$ cat src/rtl/line_cache_ctrl.sv
// Line-cache sequencer: copies prev/cur/next GBA lines from a 4-slot line RAM into the idle
// bank of a double-buffered cache. Define NEIGHBOUR_ROWS_EN to fetch all three rows (else cur only).
module line_cache_ctrl #(
  parameter int LINE_PIXELS = 240,
  parameter int LINE_COUNT  = 160
) (
  input  logic        pxlClk,
  input  logic        rst,
  input  logic        newFrame,
  input  logic        wrLineDone,
  input  logic        nextLine,
  input  logic        cacheUpdate,
  output logic [9:0]  ramAddr,
  output logic        ramRe,
  input  logic [23:0] ramData,
  output logic        cacheWe,
  output logic [1:0]  cacheRow,
  output logic [7:0]  cacheAddr,
  output logic [23:0] cacheData,
  output logic        bankSel,
  output logic        busy,
  output logic [7:0]  curLine,
  output logic        underrun
);

  localparam logic [7:0] LAST_PXL  = 8'(LINE_PIXELS - 1);
  localparam logic [7:0] LAST_LINE = 8'(LINE_COUNT - 1);
  localparam logic [7:0] LINE_CNT  = 8'(LINE_COUNT);
`ifdef NEIGHBOUR_ROWS_EN
  localparam logic [1:0] FIRST_ROW = 2'd0;
  localparam logic [1:0] LAST_ROW  = 2'd2;
`else
  localparam logic [1:0] FIRST_ROW = 2'd1;
  localparam logic [1:0] LAST_ROW  = 2'd1;
`endif

  typedef enum logic [1:0] {S_IDLE, S_FETCH, S_DRAIN, S_SWAP} state_t;

  state_t      state_q, state_d;
  logic [7:0]  wr_cnt_q, wr_cnt_d;
  logic [7:0]  cur_line_q, cur_line_d;
  logic        pend_q, pend_d;
  logic        underrun_q, underrun_d;
  logic        bank_q, bank_d;
  logic        busy_q, busy_d;
  logic [1:0]  slot0_q, slot0_d, slot1_q, slot1_d, slot2_q, slot2_d;
  logic [1:0]  row_q, row_d;
  logic [7:0]  pxl_q, pxl_d;
  logic        re_q, re_d;
  logic [9:0]  addr_q, addr_d;
  logic        re1_q, we_q;
  logic [1:0]  row1_q, crow_q;
  logic [7:0]  pxl1_q, caddr_q;
  logic [23:0] cdata_q;

  logic [7:0]  cur_adv_s;
  logic [1:0]  map0_s, map1_s, map2_s;
  logic        fetch_bad_s;
  logic        last_read_s;

  function automatic logic [7:0] line_inc(input logic [7:0] line);
    logic [7:0] nxt;
    nxt = (line >= LAST_LINE) ? LAST_LINE : line + 8'd1;
    return nxt;
  endfunction

  // Neighbour rows clamp to the frame edges, replicating cur there
  function automatic logic [7:0] row_line(input logic [7:0] cur, input logic [1:0] row);
    logic [7:0] tgt;
    case (row)
      2'd0:    tgt = (cur == 8'd0) ? cur : cur - 8'd1;
      2'd2:    tgt = (cur >= LAST_LINE) ? cur : cur + 8'd1;
      default: tgt = cur;
    endcase
    return tgt;
  endfunction

  function automatic logic [1:0] row_slot(input logic [7:0] cur, input logic [1:0] row,
                                          input logic [7:0] wr_cnt);
    logic [7:0] tgt;
    tgt = row_line(cur, row);
    return (tgt >= wr_cnt) ? cur[1:0] : tgt[1:0];
  endfunction

  function automatic logic row_bad(input logic [7:0] cur, input logic [1:0] row,
                                   input logic [7:0] wr_cnt);
    return (cur >= wr_cnt) || (row_line(cur, row) >= wr_cnt);
  endfunction

  function automatic logic [1:0] slot_pick(input logic [1:0] row, input logic [1:0] s0,
                                           input logic [1:0] s1, input logic [1:0] s2);
    logic [1:0] sel;
    case (row)
      2'd0:    sel = s0;
      2'd2:    sel = s2;
      default: sel = s1;
    endcase
    return sel;
  endfunction

  // Slot mapping for a fetch that would start this cycle (same-cycle advance included)
  always_comb begin
    cur_adv_s   = nextLine ? line_inc(cur_line_q) : cur_line_q;
    map0_s      = row_slot(cur_adv_s, 2'd0, wr_cnt_q);
    map1_s      = row_slot(cur_adv_s, 2'd1, wr_cnt_q);
    map2_s      = row_slot(cur_adv_s, 2'd2, wr_cnt_q);
`ifdef NEIGHBOUR_ROWS_EN
    fetch_bad_s = row_bad(cur_adv_s, 2'd0, wr_cnt_q) | row_bad(cur_adv_s, 2'd1, wr_cnt_q) |
                  row_bad(cur_adv_s, 2'd2, wr_cnt_q);
`else
    fetch_bad_s = row_bad(cur_adv_s, 2'd1, wr_cnt_q);
`endif
    last_read_s = (pxl_q == LAST_PXL) && (row_q == LAST_ROW);
  end

  // State register
  always_ff @(posedge pxlClk or posedge rst) begin
    if (rst) begin
      state_q <= S_IDLE;
    end else begin
      state_q <= state_d;
    end
  end

  // Next-state logic
  always_comb begin
    state_d = state_q;
    if (newFrame) begin
      state_d = S_IDLE;
    end else begin
      case (state_q)
        S_IDLE:  state_d = cacheUpdate ? S_FETCH : S_IDLE;
        S_FETCH: state_d = last_read_s ? S_DRAIN : S_FETCH;
        S_DRAIN: state_d = re1_q ? S_DRAIN : S_SWAP;
        S_SWAP:  state_d = S_IDLE;
        default: state_d = S_IDLE;
      endcase
    end
  end

  // Output and datapath next-state logic
  always_comb begin
    cur_line_d = cur_line_q;
    pend_d     = pend_q;
    underrun_d = underrun_q;
    bank_d     = bank_q;
    slot0_d    = slot0_q;
    slot1_d    = slot1_q;
    slot2_d    = slot2_q;
    row_d      = row_q;
    pxl_d      = pxl_q;
    re_d       = 1'b0;
    addr_d     = addr_q;
    busy_d     = (state_d != S_IDLE);
    if (newFrame) begin
      wr_cnt_d = wrLineDone ? 8'd1 : 8'd0;
    end else if (wrLineDone && (wr_cnt_q < LINE_CNT)) begin
      wr_cnt_d = wr_cnt_q + 8'd1;
    end else begin
      wr_cnt_d = wr_cnt_q;
    end
    if (newFrame) begin
      cur_line_d = 8'd0;
      pend_d     = 1'b0;
      underrun_d = 1'b0;
    end else begin
      case (state_q)
        S_IDLE: begin
          cur_line_d = cur_adv_s;
          if (cacheUpdate) begin
            slot0_d    = map0_s;
            slot1_d    = map1_s;
            slot2_d    = map2_s;
            underrun_d = underrun_q | fetch_bad_s;
            row_d      = FIRST_ROW;
            pxl_d      = 8'd0;
            re_d       = 1'b1;
            addr_d     = {slot_pick(FIRST_ROW, map0_s, map1_s, map2_s), 8'd0};
          end else begin
            re_d = 1'b0;
          end
        end
        S_FETCH: begin
          pend_d     = pend_q | nextLine;
          underrun_d = underrun_q | cacheUpdate;
          if (last_read_s) begin
            re_d = 1'b0;
          end else begin
            re_d = 1'b1;
            if (row_q == LAST_ROW) begin
              row_d = FIRST_ROW;
              pxl_d = pxl_q + 8'd1;
            end else begin
              row_d = row_q + 2'd1;
              pxl_d = pxl_q;
            end
            addr_d = {slot_pick(row_d, slot0_q, slot1_q, slot2_q), pxl_d};
          end
        end
        S_DRAIN: begin
          pend_d     = pend_q | nextLine;
          underrun_d = underrun_q | cacheUpdate;
          bank_d     = re1_q ? bank_q : ~bank_q;
        end
        S_SWAP: begin
          underrun_d = underrun_q | cacheUpdate;
          cur_line_d = (pend_q | nextLine) ? line_inc(cur_line_q) : cur_line_q;
          pend_d     = 1'b0;
        end
        default: begin
          cur_line_d = cur_line_q;
        end
      endcase
    end
  end

  // Control and read-issue registers
  always_ff @(posedge pxlClk or posedge rst) begin
    if (rst) begin
      wr_cnt_q   <= 8'd0;
      cur_line_q <= 8'd0;
      pend_q     <= 1'b0;
      underrun_q <= 1'b0;
      bank_q     <= 1'b0;
      busy_q     <= 1'b0;
      slot0_q    <= 2'd0;
      slot1_q    <= 2'd0;
      slot2_q    <= 2'd0;
      row_q      <= 2'd0;
      pxl_q      <= 8'd0;
      re_q       <= 1'b0;
      addr_q     <= 10'd0;
    end else begin
      wr_cnt_q   <= wr_cnt_d;
      cur_line_q <= cur_line_d;
      pend_q     <= pend_d;
      underrun_q <= underrun_d;
      bank_q     <= bank_d;
      busy_q     <= busy_d;
      slot0_q    <= slot0_d;
      slot1_q    <= slot1_d;
      slot2_q    <= slot2_d;
      row_q      <= row_d;
      pxl_q      <= pxl_d;
      re_q       <= re_d;
      addr_q     <= addr_d;
    end
  end

  // Write pipeline: RAM latency stage, then registered cache write; newFrame kills in-flight writes
  always_ff @(posedge pxlClk or posedge rst) begin
    if (rst) begin
      re1_q   <= 1'b0;
      row1_q  <= 2'd0;
      pxl1_q  <= 8'd0;
      we_q    <= 1'b0;
      crow_q  <= 2'd0;
      caddr_q <= 8'd0;
      cdata_q <= 24'd0;
    end else if (newFrame) begin
      re1_q <= 1'b0;
      we_q  <= 1'b0;
    end else begin
      re1_q   <= re_q;
      row1_q  <= row_q;
      pxl1_q  <= pxl_q;
      we_q    <= re1_q;
      crow_q  <= row1_q;
      caddr_q <= pxl1_q;
      cdata_q <= re1_q ? ramData : cdata_q;
    end
  end

  assign ramAddr   = addr_q;
  assign ramRe     = re_q;
  assign cacheWe   = we_q;
  assign cacheRow  = crow_q;
  assign cacheAddr = caddr_q;
  assign cacheData = cdata_q;
  assign bankSel   = bank_q;
  assign busy      = busy_q;
  assign curLine   = cur_line_q;
  assign underrun  = underrun_q;

endmodule

$ cat config.mk
export PLATFORM = asap7
export DESIGN_NAME = line_cache_ctrl
export DESIGN_NICKNAME = d
export VERILOG_FILES = /design/src/rtl/line_cache_ctrl.sv
export SDC_FILE = /design/constraint.sdc
export NUM_CORES = 1
export LEC_CHECK = 0
export BUFFER_PORTS_ARGS = -buffer_cell BUFx2_ASAP7_75t_R
export CAP_MARGIN = 10
export CORE_MARGIN = 1.5
export CORE_UTILIZATION = 50
export CORNER = TC
export CTS_CLUSTER_DIAMETER = 30
export DETAILED_ROUTE_END_ITERATION = 10
export PLACE_DENSITY = 0.79
export SLEW_MARGIN = 30
export SYNTH_ARGS = -nofsm -noshare
export SYNTH_HDL_FRONTEND = slang
export SYNTH_SLANG_ARGS = --single-unit
$ cat constraint.sdc
# times in ps, capacitances in fF
create_clock -name pxlClk -period 1380 [get_ports pxlClk]
set_input_delay 207 -clock pxlClk [delete_from_list [all_inputs] [get_ports pxlClk]]
set_output_delay 207 -clock pxlClk [all_outputs]
set_load 5 [all_outputs]
# Yosys cells after proc, flatten, opt, wreduce, memory -nomap -nowiden
# Cells that the tools add are included.
op_classes:
  addsub: 6
  n_lt_le_gt_ge: 6
  n_eq_ne: 10
  n_mux: 43
  n_bitwise: 6
  reduce_logical: 17
ops:
  columns: ["op", "n"]
  rows:
  - ["$mux W8", 11]
  - ["$add A8 B1 Y8 const B", 4]
  - ["$pmux W8 S2", 2]
  - ["$ge A8 B8 Y1", 3]
  - ["$mux W10", 2]
  - ["$mux W2", 10]
  - ["$pmux W10 S2", 1]
  - ["$ge A8 B8 Y1 const B", 2]
  - ["$mux W1", 11]
  - ["$eq A8 B8 Y1 const B", 1]
  - ["$logic_not A8 Y1", 1]
  - ["$lt A8 B8 Y1 const B", 1]
  - ["$pmux W2 S2", 2]
  - ["$pmux W2 S4", 1]
  - ["$sub A8 B1 Y8 const B", 1]
  - ["$eq A2 B2 Y1 const B", 3]
  - ["$ne A3 B3 Y1 const B", 2]
  - ["$pmux W1 S2", 3]
  - ["$reduce_and A3 Y1", 2]
  - ["$reduce_bool A2 Y1", 3]
  - ["$reduce_bool A3 Y1", 2]
  - ["$eq A2 B1 Y1 const B", 2]
  - ["$logic_not A2 Y1", 2]
  - ["$ne A2 B2 Y1 const B", 2]
  - ["other kinds (8)", 14]
totals:
  reg_bits: 95
  input_bits: 30
  out_inout_bits: 57
  wordCells: 109

# Longest topological paths before layout
depth:
  ltp_word: 9
  depth_mapped: 14
  mapped_depth_nobuf: 10

# Worst setup path before layout
# OpenSTA, ideal clock, no wires.
synth_path:
  kind: "in2reg"
  from: "input port nextLine"
  to: "register slot0_q[1]"
  t_arrival_ps: 528.7
  setup_slack_ps: 832.3
  cell_stages: 12
  cell_sequence: "INVx1 > AO21x1 > OA22x2 > BUFx6f > OR5x1 > BUFx3 > OA211x2 > AOI211x1 > AO21x1 > OA211x2 > AND3x2 > OA31x2"
synth_via:
  elab_chain_len: 5
synth_lines:
  columns: ["element", "line_no", "rtl"]
  rows:
  - ["start: declaration", "11", "input logic nextLine,"]
  - ["$mux W8 *", "103", "cur_adv_s = nextLine ? line_inc(cur_line_q) : cur_line_q;"]
  - ["$sub A8 B1 Y8 / $logic_not A8 Y1 (equally long branches)", "71", "2'd0: tgt = (cur == 8'd0) ? cur : cur - 8'd1;"]
  - ["$mux W8", "71", null]
  - ["$ge A8 B8 Y1", "82", "return (tgt >= wr_cnt) ? cur[1:0] : tgt[1:0];"]
  - ["$mux W2 *", "82", null]
  - ["end signal: assignment", "240", "slot0_q <= slot0_d;"]
  - ["end: declaration", "46", "logic [1:0] slot0_q, slot0_d, slot1_q, slot1_d, slot2_q, slot2_d;"]
# Every way passes the cells marked *; elsewhere a longest branch is shown, timed or not.
# A chain may end at the register's enable or synchronous reset.

# Worst setup path in the final report
# Same ends and word-level chain as after synthesis.

==> impl_metrics.py <==
metrics = {
    "run_status": {
        "outcome": "finished clean",
    },
    "layout": {
        "area_delta_synth_final_pct": 14.7,
        "fillers": 741,
        "seq_area_um2": 32.2,
        "final_cells": 792,
        "multi_input_area_um2": 35.6,
        "insertedDiodeCount": 0,
        "drive_above_1_share_pct": 33.4,
        "layout.nets": 729,
    },
    "critical_path": {
        "rr_endpoint": "slot0_q[1]",
        "ff2ff_setup_slack_ps": 827,
        "endpoint": "slot0_q[1]",
        "crit_chain": "BUFx2, INVx1, AO21x1, OA22x2, OR5x1, OA211x2, AOI211x1, AO21x1, OA211x2, AND3x2, OA31x2",
        "startpoint": "nextLine",
        "worstPathRequired_ps": 1426,
        "cp-end-kind": "register",
        "slowest_delay_ps": 70,
        "critPathBufInv": 2,
        "reg2reg_depth": 10,
        "crit_family": "compound AO/OA/AOI/OAI gates",
        "crit_cells": 11,
        "critPathMaxFanout": 16,
        "start_kind": "input port",
        "timing.rr.start": "curLine[0]",
        "critPathSlowestCell": "OR5x1",
        "cp.arrival_ps": 644,
        "crit_type": "in -> reg",
    },
    "grt": {
        "m3_usage_pct": 15.4,
        "grt_overflow": 0,
        "grt_pass1_wl_um": 2420,
        "gr-usage-m2_pct": 19.2,
        "grtUsagem4_pct": 2.26,
        "grt_pass1_vias": 4969,
        "busiest_layer": "M2",
        "grt_max_degree": 62,
        "grt_usage_pct": 7.96,
    },
    "timing": {
        "final.period_utilization_pct": 43.3,
        "drv_slew": 0,
        "rsz0062_at_grt": "no",
        "skew_ps": 4.61,
        "post-route-min-period_ps": 598,
        "tightest_slew_ps": 186,
        "slew_headroom_pct": 41.9,
        "hold_viol_final": 0,
        "setup_tns_ps": 0,
        "setup_viol": 0,
        "fmax_mhz": 1670,
    },
    "clock_network": {
        "cts_root_buf": "BUFx4",
        "clk_path_buf_depth": 2,
        "clkLatencyLatePin_ps": 66,
        "post-cts-setup-buffers": 0,
        "clock-sinks": 85,
        "cts_tree": "done",
        "numCtsBuffers": 9,
        "clk_pin_slew_ps": 26,
        "htreeDepth": 3,
        "postCtsHoldBufs": 0,
        "cts_resized": 0,
    },
    "worst_hold_path": {
        "min_path_type": "reg -> reg",
    },
    "logic_synthesis": {
        "syn_area_um2": 74.9,
        "syn-instance-count": 551,
        "synth_comb_area_leader": "compound AO/OA/AOI/OAI gates",
        "ys_warn_count": 1,
        "synthArstFlopShare_pct": 100,
        "synth_xor_area_share_pct": 2.14,
        "syn_area_per_cell_um2": 0.136,
        "synth-seq-cells": 85,
        "synth-simple-area-share_pct": 20.8,
        "synth_compound_area_share_pct": 24.6,
        "seq_area_frac_synth_pct": 43.0,
        "yosysUniqueCellTypes": 41,
        "synthFlopType": "DFFASRHQNx1",
        "synthAdderAreaFrac_pct": 0,
    },
    "die": {
        "chipWidth_um": 15.2,
        "num_io_pins": 87,
        "die_y_um": 15.2,
        "core_area_um2": 145,
        "fp-row-count": 44,
        "start_util_pct": 51.7,
        "dieArea_um2": 232,
    },
    "drt": {
        "drc_errors": 0,
        "drt-wirelength-per-cell_um": 1.91,
        "drt_iter0_markers": 177,
        "drt_pass1_iterations": 4,
        "drtAntennaViolNets": 0,
        "drt-vias-per-instance": 7.13,
        "vias": 5650,
        "totalWireLength_um": 1510,
    },
    "power": {
        "cellPowerDensity_nw_per_um2": 2020,
        "peakVddDrop_v": 0.000555,
        "power_leakage_nw": 62.3,
    },
    "run": {
        "cap_violations": 0,
    },
    "placed_design": {
        "dp.cells": 776,
        "io_buffer_count": 86,
        "place.gp.congestion": 0.571,
        "hpwlAfterDp_um": 1130,
    },
}
-- synth_stat cells, types with 4 or more instances --
master | instances | share of area, %
NAND2x1 | 31 | 3.6
AND3x1 | 20 | 2.3
AOI21x1 | 14 | 2.2
OA211x2 | 15 | 2.3
DFFASRHQNx1 | 85 | 43
AO32x1 | 10 | 1.6
NOR2x1 | 17 | 2.0
AOI22x1 | 4 | 0.78
XNOR2x2 | 10 | 2.1
BUFx3 | 5 | 0.58
OR4x1 | 8 | 1.1
OAI21x1 | 16 | 2.5
OA21x2 | 59 | 8.0
BUFx2 | 21 | 2.0
AO221x1 | 4 | 0.78
AO21x1 | 31 | 3.6
BUFx6f | 7 | 1.4
OR3x1 | 45 | 5.3
INVx1 | 81 | 4.7
AND2x2 | 20 | 2.3
OR5x1 | 5 | 0.78
OR2x2 | 12 | 1.4
-- layer usage --
metal  vias to the layer above  part of all wire [%]  wire length (µm)
M1                        2094                     -                 -
M2                        3072                    37               562
M3                         433                    48               724
M4                          51                    12               185
M5                           0                   2.6                40
M6                           0                     0                 0
M7                           -                     0                 0
-- registers in the layout, indices dropped and copies added (netlist names), 3 cells and up --
register and flops:
curLine 8, ramAddr 3, wr_cnt_q 8, pxl1_q 8
pxl_q 7, cacheData 24, cacheAddr 8
-- placed cells by master, fill, tap and decap left out, types with 4 or more instances in the layout --
cell type and count:
OA211x2 15, OR2x2 12, AO221x1 4, AND3x1 20
OR3x1 45, AO32x1 10, AOI22x1 4, NAND2x1 31
INVx1 80, AND2x2 20, TIEHIx1 85, AOI21x1 14
OA21x2 59, BUFx3 4, DFFASRHQNx1 85, OR4x1 8
BUFx2 87, XNOR2x2 10, BUFx4 9, OAI21x1 16
AO21x1 31, NOR2x1 17, OR5x1 5
-- logic make-up (layout without fill, tap and decap cells) --
group           count (synthesis)  in the layout
compound gates                166            166
xor+xnor                       10             10
buf+inv                       118            187
flops                          85             85
other cells                     1             85
simple gates                  171            171
-- through the flow --
step | instance area (µm²) | power (mW) | hold WS [ps] | util, % | setup slack (ps)
5_1_grt | 86.0 | 0.180 | 57.3 | 59.3 | 776
3_5_place_dp | 84.2 | 0.131 | 56.2 | 58.1 | 719
2_1_floorplan | 78.6 | 0.119 | 53.7 | - | 832
6_report | 86.0 | 0.174 | 54.6 | 59.3 | 782
4_1_cts | 86.0 | 0.175 | 55.3 | 59.3 | 791
3_3_place_gp | 84.2 | 0.130 | 54.9 | 58.1 | 729
-- power breakdown --
| part | internal, mW | switching (mW) |
|---|---|---|
| Clock | 0.0189 | 0.0257 |
| Combinational | 0.0233 | 0.0343 |
| Sequential | 0.0666 | 0.00517 |
| Total | 0.109 | 0.0652 |
-- how the worst min path moves through the flow --
stage	start	to	slack (ps)	cells after the start
3_3_place_gp	ramRe	re1_q	55	1
4_1_cts	ramRe	re1_q	55	1
5_1_grt	ramRe	re1_q	57	1
2_1_floorplan	ramRe	re1_q	54	1
3_5_place_dp	ramRe	re1_q	56	1
6_report	ramRe	re1_q	55	1
-- area by class of cell --
type	instances	share of cell area [%]
clock buffer	12	1.56
clock inverter	4	0.441
inverter	81	4.14
multi-input combinational	347	41.4
sequential	85	37.5
tap	88	2.99
tie	85	4.32
timing repair buffer	90	7.70
(Power assumes the default switching activity.)
